==> src/rtl/wb_irq_timer.sv <==
// Wishbone B3 classic slave with a prescaled compare-match timer.
// The timer raises a level interrupt that the CPU sees on its irq vector.
module wb_irq_timer #(
    parameter int PRESC_W = 8,
    parameter int CNT_W   = 32
) (
    input  logic        wb_clk_i,
    input  logic        wb_rstn_i,
    input  logic [3:0]  wb_adr_i,
    input  logic [31:0] wb_dat_i,
    input  logic [3:0]  wb_sel_i,
    input  logic        wb_we_i,
    input  logic        wb_cyc_i,
    input  logic        wb_stb_i,
    output logic [31:0] wb_dat_o,
    output logic        wb_ack_o,
    output logic        wb_err_o,
    output logic        irq_o
);

    logic               ack_q, ack_d;
    logic [31:0]        datOut_q, datOut_d;
    logic [CNT_W-1:0]   count_q, count_d;
    logic [CNT_W-1:0]   compare_q, compare_d;
    logic               enable_q, enable_d;
    logic               periodic_q, periodic_d;
    logic               irqEn_q, irqEn_d;
    logic [PRESC_W-1:0] div_q, div_d;
    logic [PRESC_W-1:0] presc_q, presc_d;
    logic               pend_q, pend_d;

    logic        busReq, busWr;
    logic [1:0]  regSel;
    logic [31:0] ctrlWord, readData, wrWord;
    logic        wrCount, wrCompare, wrCtrl, wrStatus;
    logic        tick, match;
    logic        unusedAdrBits;

    function automatic logic [31:0] mergeBytes(input logic [31:0] oldWord,
                                               input logic [31:0] newWord,
                                               input logic [3:0]  byteSel);
        logic [31:0] merged;
        for (int b = 0; b < 4; b++) begin
            merged[8*b +: 8] = byteSel[b] ? newWord[8*b +: 8] : oldWord[8*b +: 8];
        end
        return merged;
    endfunction

    assign busReq        = wb_cyc_i & wb_stb_i & ~ack_q;
    assign busWr         = busReq & wb_we_i;
    assign regSel        = wb_adr_i[3:2];
    assign unusedAdrBits = &{1'b0, wb_adr_i[1:0]};

    always_comb begin
        ctrlWord                 = '0;
        ctrlWord[0]              = enable_q;
        ctrlWord[1]              = periodic_q;
        ctrlWord[2]              = irqEn_q;
        ctrlWord[8 +: PRESC_W]   = div_q;
    end

    always_comb begin
        readData = '0;
        case (regSel)
            2'd0:    readData = 32'(count_q);
            2'd1:    readData = 32'(compare_q);
            2'd2:    readData = ctrlWord;
            default: readData = {31'b0, pend_q};
        endcase
    end

    // Partial byte writes merge into the register's current contents.
    assign wrWord    = mergeBytes(readData, wb_dat_i, wb_sel_i);
    assign wrCount   = busWr && (regSel == 2'd0);
    assign wrCompare = busWr && (regSel == 2'd1);
    assign wrCtrl    = busWr && (regSel == 2'd2);
    assign wrStatus  = busWr && (regSel == 2'd3);

    assign tick  = enable_q && (presc_q == div_q);
    assign match = (count_q == compare_q);

    always_comb begin
        ack_d      = busReq;
        datOut_d   = busReq ? readData : datOut_q;
        presc_d    = (!enable_q || tick) ? '0 : presc_q + 1'b1;
        count_d    = count_q;
        compare_d  = compare_q;
        enable_d   = enable_q;
        periodic_d = periodic_q;
        irqEn_d    = irqEn_q;
        div_d      = div_q;
        pend_d     = pend_q;

        // A software write to COUNT or CTRL overrides what the tick would do there.
        if (tick && !(wrCount || wrCtrl)) begin
            if (match) begin
                if (periodic_q) begin
                    count_d = '0;
                end else begin
                    enable_d = 1'b0;
                end
            end else begin
                count_d = count_q + 1'b1;
            end
        end

        if (wrCount) begin
            count_d = wrWord[CNT_W-1:0];
        end
        if (wrCompare) begin
            compare_d = wrWord[CNT_W-1:0];
        end
        if (wrCtrl) begin
            enable_d   = wrWord[0];
            periodic_d = wrWord[1];
            irqEn_d    = wrWord[2];
            div_d      = wrWord[8 +: PRESC_W];
        end

        if (wrStatus && wb_sel_i[0] && wb_dat_i[0]) begin
            pend_d = 1'b0;
        end
        if (tick && match) begin
            pend_d = 1'b1;
        end
    end

    always_ff @(posedge wb_clk_i or negedge wb_rstn_i) begin
        if (!wb_rstn_i) begin
            ack_q      <= 1'b0;
            datOut_q   <= '0;
            count_q    <= '0;
            compare_q  <= '0;
            enable_q   <= 1'b0;
            periodic_q <= 1'b0;
            irqEn_q    <= 1'b0;
            div_q      <= '0;
            presc_q    <= '0;
            pend_q     <= 1'b0;
        end else begin
            ack_q      <= ack_d;
            datOut_q   <= datOut_d;
            count_q    <= count_d;
            compare_q  <= compare_d;
            enable_q   <= enable_d;
            periodic_q <= periodic_d;
            irqEn_q    <= irqEn_d;
            div_q      <= div_d;
            presc_q    <= presc_d;
            pend_q     <= pend_d;
        end
    end

    assign wb_ack_o = ack_q;
    assign wb_dat_o = datOut_q;
    assign wb_err_o = 1'b0;
    assign irq_o    = pend_q & irqEn_q;

endmodule

==> config.mk <==
export PLATFORM = asap7
export DESIGN_NAME = wb_irq_timer
export DESIGN_NICKNAME = d
export VERILOG_FILES = /design/src/rtl/wb_irq_timer.sv
export SDC_FILE = /design/constraint.sdc
export NUM_CORES = 1
export LEC_CHECK = 0
export BUFFER_PORTS_ARGS = -buffer_cell BUFx2_ASAP7_75t_R
export CAP_MARGIN = 20
export CORE_UTILIZATION = 58
export CORNER = WC
export DETAILED_ROUTE_END_ITERATION = 7
export GPL_TIMING_DRIVEN = 0
export PLACE_DENSITY = 0.8
export SLEW_MARGIN = 20
export SYNTH_ARGS = -nofsm -noshare
export SYNTH_HDL_FRONTEND = slang
export SYNTH_SLANG_ARGS = --single-unit
==> constraint.sdc <==
# times in ps, capacitances in fF
create_clock -name wb_clk_i -period 850 [get_ports wb_clk_i]
set_clock_uncertainty 10 [all_clocks]
set_input_delay 85 -clock wb_clk_i [delete_from_list [all_inputs] [get_ports wb_clk_i]]
set_output_delay 85 -clock wb_clk_i [all_outputs]
set_load 3 [all_outputs]
==> results.sh, run 1 <==
export IMPL_status="completed"
export IMPL_power_frac_seq=0.335
export IMPL_slew_headroom=0.295
export IMPL_worstMarginPinSlew_ps=226
export IMPL_dieArea_sq_um=267
export IMPL_numCtsBuffers=17
export IMPL_cap_violations=0
export IMPL_critPathLaunchType="flip-flop"
export IMPL_synth_cell_types=43
export IMPL_synth_top_area_share=0.372
export IMPL_drc=0
export IMPL_clock_fmax_mhz=1570
export IMPL_setup_viol=0
export IMPL_yosys_area_top_type="DFFASRHQNx1"
export IMPL_power_total_mw=0.505
export IMPL_synth_area_per_cell_sq_um=0.137
export IMPL_endpoint_kind="flip-flop"
export IMPL_rr_worst_depth=8
export IMPL_final_common_cell="BUFx2"
export IMPL_h_tree_depth=4
export IMPL_p_leak_nw=1440
export IMPL_postCtsSetupBuffers=0
export IMPL_cts_sinks=117
export IMPL_cts_buffer_depth=2
export IMPL_overflow=0
export IMPL_nNetsFinal=1128
export IMPL_grt_use_m4=0.0400
export IMPL_nFillCells=1089
export IMPL_clkSlewWorstSetupHoldPaths_ps=22
export IMPL_ys_warn_count=1
export IMPL_crit_path_start="count_q[25]"
export IMPL_r2r_start="count_q[25]"
export IMPL_final_cell_mix="BUFx2, DFFASRHQNx1, TIEHIx1, INVx1, AO21x1"
export IMPL_ys_ff_latch=117
export IMPL_p_clk_frac=0.297
export IMPL_portBuffers=72
export IMPL_layout_drive_gt1_share=0.374
export IMPL_avgRoutedWirePerCell_um=2.53
export IMPL_antenna_cells=0
export IMPL_period_share=0.749
export IMPL_slew_viol_final=0
export IMPL_peakVddDrop_uv=1680
export IMPL_ant_nets=0
export IMPL_grt_pass1_vias=8365
export IMPL_drt_wl_total_mm=3.04
export IMPL_ff2ff_setup_slack_ps=214
export IMPL_worstSkewPairLatency_ps=126
export IMPL_cellInternalPower_mw=0.341
export IMPL_p_switching_mw=0.162
export IMPL_switching_share=0.321
export IMPL_cp_endpoint="count_q[9]"
export IMPL_synthCells=871
export IMPL_cts_root_buf="BUFx4"
export IMPL_critPathKind="flip-flop to flip-flop"
export IMPL_gr_usage_all_layers=0.140
export IMPL_busiest_layer="M2"
export IMPL_dpl_hpwl_mm=2.32
export IMPL_tritoncts="built"
export IMPL_gp_congestion=0.651
export IMPL_cp_max_fo=10
export IMPL_gr_usage_m3=0.279
export IMPL_powerDensity_mw_per_mm2=3630
export IMPL_grt_pass1_wl_mm=4.59
export IMPL_first_pass_iters=4
export IMPL_fin_setup_tns_ps=0
export IMPL_num_vias=9474
export IMPL_multi_input_area_sq_um=65.2
export IMPL_worstHoldPathType="input pin to flip-flop"
export IMPL_grt_start_max_net_pins=44
export IMPL_critPathRequiredTime_ps=931
export IMPL_die_h_um=16.3
export IMPL_pin_count=80
export IMPL_fp_row_count=52
export IMPL_synthToLayoutAreaGrowth_pct=16.6
export IMPL_timing_rr_end="count_q[9]"
export IMPL_rsz0062_at_grt="false"
export IMPL_cp_arrival_ps=717
export IMPL_coreArea_sq_um=201
export IMPL_die_x_um=16.3
export IMPL_grtUsagem2=0.331
export IMPL_via_per_inst=7.90
export IMPL_synth_area_leaders="DFFASRHQNx1, XNOR2x2, OA21x2"
export IMPL_synth_seq_area_share=0.372
export IMPL_synth_area_sq_um=119
export IMPL_seq_area_sq_um=44.4
export IMPL_pwr_share_comb=0.368
export IMPL_period_needed_ps=636
export IMPL_initialDrtViolationCount=272
export IMPL_start_util=0.594
export IMPL_hold_viol_final=0
## how the worst min path moves through the flow
stage / from / end / slack (ps) / depth (start not counted)
detailed placement: wb_dat_o[4] / wb_dat_o[4] / 73 / 1
CTS: wb_dat_i[31] / compare_q[31] / 8 / 4
global route: wb_dat_i[31] / compare_q[31] / 3 / 4
global placement: wb_dat_o[27] / wb_dat_o[27] / 71 / 1
finish: wb_dat_i[6] / compare_q[6] / 8 / 4
floorplan: wb_rstn_i / compare_q[0] / 47 / 0
## critical path, cell delays in order (launching register included)
cell         delay [ps]
DFFASRHQNx1         134
XOR2x2               62
OR4x1                53
OR4x1                84
OR5x1                76
BUFx3                44
NAND2x2              37
BUFx4f               50
AO221x1              49
## layout make-up
class                      instances  area share
timing repair buffer              77      0.0453
tie                              118      0.0371
buffer                            73      0.0410
clock inverter                     5     0.00293
tap                              104      0.0218
clock buffer                      26      0.0359
inverter                          92      0.0289
sequential                       117       0.319
multi-input combinational        587       0.468
## metal layers
layer	wire [um]	part of all wire	vias up
M1	-	-	3333
M2	975	0.32	5164
M3	1470	0.48	865
M4	488	0.16	110
M5	103	0.034	2
M6	0	0	0
M7	0	0	-
## cells in the mapped netlist, drive strengths merged
cell,count
AND3,16
OA31,13
AO21,61
OR2,17
OAI21,24
XNOR2,41
OA211,16
AND2,56
AOI221,1
XOR2,18
OR5,6
INV,92
OR3,43
TIEHI,1
AOI21,16
OA33,1
NOR2,38
AND4,16
OA21,53
TIELO,1
AND5,3
AOI22,10
AOI211,3
NAND2,48
AO32,19
AO221,25
DFFASRHQN,117
OAI22,2
NOR3,7
BUF,73
NAND3,2
AO31,1
OA22,6
OR4,25
## through the flow
stage	hold WS (ps)	area, sq um	util	std cells	worst slack [ps]
after floorplan	46.8	124	-	987	277
after global placement	71.5	133	0.661	1163	229
after detailed placement	72.5	134	0.665	1165	226
after CTS	7.58	139	0.693	1199	222
after global routing	2.62	139	0.693	1199	207
final	7.68	139	0.693	1199	214
## repair_timing
item	CTS	global route
gates resized for setup	0	0
hold buffers	3	0
hold endpoints to repair	33	0
## power groups by stage
stage	registers, mW	clock network, mW	logic, mW
floorplan	0.167	0	0.153
global placement	0.171	0	0.180
detailed placement	0.171	0	0.183
CTS	0.169	0.150	0.184
global route	0.171	0.154	0.192
finish	0.169	0.150	0.186
## logic make-up (layout without fill, tap and decap cells)
logic type | after synthesis | count (layout) | share of synthesized area
other | 2 | 118 | 0.000733
xor gates and xnor gates | 59 | 59 | 0.0794
buffers and inverters | 165 | 273 | 0.0815
AOI/OAI and AO/OA | 251 | 251 | 0.249
and+or+nand+nor | 277 | 277 | 0.218
DFF | 117 | 117 | 0.372
## flip-flops by register name, indices dropped and copies added (netlist names)
register,count
pend_q,1
count_q,32
enable_q,1
div_q,8
periodic_q,1
wb_dat_o,32
irqEn_q,1
presc_q,8
wb_ack_o,1
compare_q,32
(Power assumes the default switching activity.)
==> inputs of run 2 (changes only) <==
- ABC_AREA: unset -> 1
- CORE_UTILIZATION: 58 -> 56
- clock period: 850 -> 530 ps (I/O delays scaled with it)
==> results.sh, run 2 <==
export IMPL_cp_num_buf_inv=2
export IMPL_hold_viol_final=0
export IMPL_worstSkewPairLatency_ps=126
export IMPL_avgRoutedWirePerCell_um=2.01
export IMPL_synth_most_common_cell="NOR2x1"
export IMPL_cap_violations=0
export IMPL_cp_slowest_stage_delay_ps=126
export IMPL_synth_area_per_cell_sq_um=0.133
export IMPL_nNetsFinal=1330
export IMPL_final_common_cell="NOR2x1"
export IMPL_ys_async_sr_fraction=1.00
export IMPL_cts_root_buf="BUFx4"
export IMPL_final_cell_mix="NOR2x1, BUFx2, NAND2x1, DFFASRHQNx1, TIEHIx1"
export IMPL_ys_ff_latch=117
export IMPL_overflow=0
export IMPL_die_x_um=17.6
export IMPL_synthToLayoutAreaGrowth_pct=18.2
export IMPL_grt_start_max_net_pins=60
export IMPL_numCtsBuffers=17
export IMPL_gp_congestion=0.601
export IMPL_period_share=0.982
export IMPL_num_vias=9540
export IMPL_cp_arrival_ps=601
export IMPL_layout_cells_non_filler=1412
export IMPL_grt_pass1_vias=8707
export IMPL_slew_viol_final=0
export IMPL_synthTopCellsByCount="NOR2x1, NAND2x1, DFFASRHQNx1"
export IMPL_cp_max_fo=10
export IMPL_cts_sinks=117
export IMPL_synth_area_leaders="DFFASRHQNx1, NOR2x1, NAND2x1"
export IMPL_clkSlewWorstSetupHoldPaths_ps=24
export IMPL_nFillCells=1225
export IMPL_crit_family="simple AND/OR/NAND/NOR gates"
export IMPL_synthFlopType="DFFASRHQNx1"
export IMPL_fin_ws_ps=9.58
export IMPL_critPathRequiredTime_ps=610
export IMPL_tritoncts="built"
export IMPL_via_per_inst=6.76
export IMPL_portBuffers=76
export IMPL_placed_area_sq_um=151
export IMPL_drt_wl_total_mm=2.84
export IMPL_synth_seq_area_share=0.327
export IMPL_powerDensity_mw_per_mm2=5640
export IMPL_place_inst=1325
export IMPL_coreArea_sq_um=239
export IMPL_clock_fmax_mhz=1920
export IMPL_cp_cell_sequence="XOR2x2 > NOR2x1 > NAND2x1 > NOR2x1 > NAND2x2 > NOR3x1 > OAI21x1 > BUFx6f > BUFx6f > NAND2x1 > NAND2x2"
export IMPL_p_leak_nw=1760
export IMPL_die_h_um=17.6
export IMPL_start_util=0.569
export IMPL_ant_nets=0
export IMPL_worstMarginPinSlew_ps=170
export IMPL_hold_worst_slack_ps=5.29
export IMPL_layout_drive_gt1_share=0.316
export IMPL_final_core_util=0.672
export IMPL_synth_area_sq_um=136
export IMPL_h_tree_depth=4
export IMPL_yosys_area_top_type="DFFASRHQNx1"
export IMPL_multi_input_area_sq_um=81.1
export IMPL_peakVddDrop_uv=2200
export IMPL_endpoint_kind="flip-flop"
export IMPL_critPathLaunchType="flip-flop"
export IMPL_antenna_cells=0
export IMPL_worstHoldPathType="input pin to flip-flop"
export IMPL_initialDrtViolationCount=127
export IMPL_critPathKind="flip-flop to flip-flop"
export IMPL_slew_headroom=0.468
export IMPL_cp_slowest_cell="DFFASRHQNx1"
export IMPL_period_needed_ps=520
export IMPL_grt_pass1_wl_mm=4.45
export IMPL_synthCells=1017
export IMPL_status="completed"
export IMPL_finalInstanceArea_sq_um=160
export IMPL_dieArea_sq_um=309
export IMPL_pre_cts_ws_ps=-17.9
export IMPL_first_pass_iters=4
export IMPL_ys_warn_count=1
export IMPL_pin_count=80
export IMPL_gr_usage_all_layers=0.114
export IMPL_drc=0
export IMPL_setup_viol=0
export IMPL_cts_buffer_depth=2
export IMPL_power_total_mw=0.905
export IMPL_dpl_hpwl_mm=2.15
export IMPL_synth_top_area_share=0.327
export IMPL_fin_setup_tns_ps=0
export IMPL_seq_area_sq_um=44.4
export IMPL_fp_row_count=57
export IMPL_synth_cell_types=32
-- run 2: cell types whose count changed after synthesis, moves of 36 or more --
cell,delta
NAND2x1,+94
OA21x2,-36
NAND3x1,+42
OAI21x1,+42
XOR2x2,+38
OR3x1,-40
NOR2x1,+109
-- run 2: per-layer routing --
metal	up-vias	track usage	wire (um)
M1	3632	-	-
M2	5228	0.275	1040
M3	608	0.232	1410
M4	72	0.0284	327
M5	0	0.0227	56
M6	0	0	0
M7	-	0	0
-- run 2: worst paths after layout --
| path | from | endpoint | slack (ps) | depth (start not counted) |
|---|---|---|---|---|
| max | count_q[13] | count_q[21] | 10 | 11 |
| min | wb_dat_i[12] | compare_q[12] | 5 | 5 |
| max reg2reg | count_q[13] | count_q[21] | 10 | 11 |
| min reg2reg | pend_q | pend_q | 80 | 1 |
| max in group asynchronous | wb_rstn_i | count_q[4] | 382 | 6 |
| min in group asynchronous | wb_rstn_i | count_q[19] | 14 | 5 |
-- run 2: cells by family after synthesis --
group / synth area share
DFF: 0.327
other: 0.000645
and+or+nand+nor: 0.326
AOI/OAI and AO/OA: 0.165
buffers and inverters: 0.0753
xor gates and xnor gates: 0.107
-- run 2: area by class of cell --
| cell class | count | area share |
|---|---|---|
| tap | 114 | 0.0207 |
| clock buffer | 20 | 0.0246 |
| multi-input combinational | 737 | 0.506 |
| timing repair buffer | 133 | 0.0677 |
| buffer | 55 | 0.0347 |
| inverter | 106 | 0.0293 |
| sequential | 117 | 0.277 |
| clock inverter | 12 | 0.00836 |
| tie | 118 | 0.0322 |
-- run 2: worst register-to-register path: stages, from the launching register on --
cell and delay [ps]:
DFFASRHQNx1 126, XOR2x2 70, NOR2x1 21, NAND2x1 22, NOR2x1 26, NAND2x2 25
NOR3x1 31, OAI21x1 33, BUFx6f 38, BUFx6f 39, NAND2x1 28, NAND2x2 18
-- run 2: power breakdown --
part	internal [mW]	leakage, nW	switching, mW
Clock	0.131	100	0.0986
Combinational	0.212	1420	0.203
Sequential	0.216	247	0.0428
-- run 2: what timing repair did --
action                                  CTS  global route
resized for setup                         2             4
setup buffers                            30            10
pin swaps                                 2             3
endpoints found under the hold margin   124             0
gates cloned                              1             1
hold buffers                             13             0
endpoints found under the setup margin   30            30
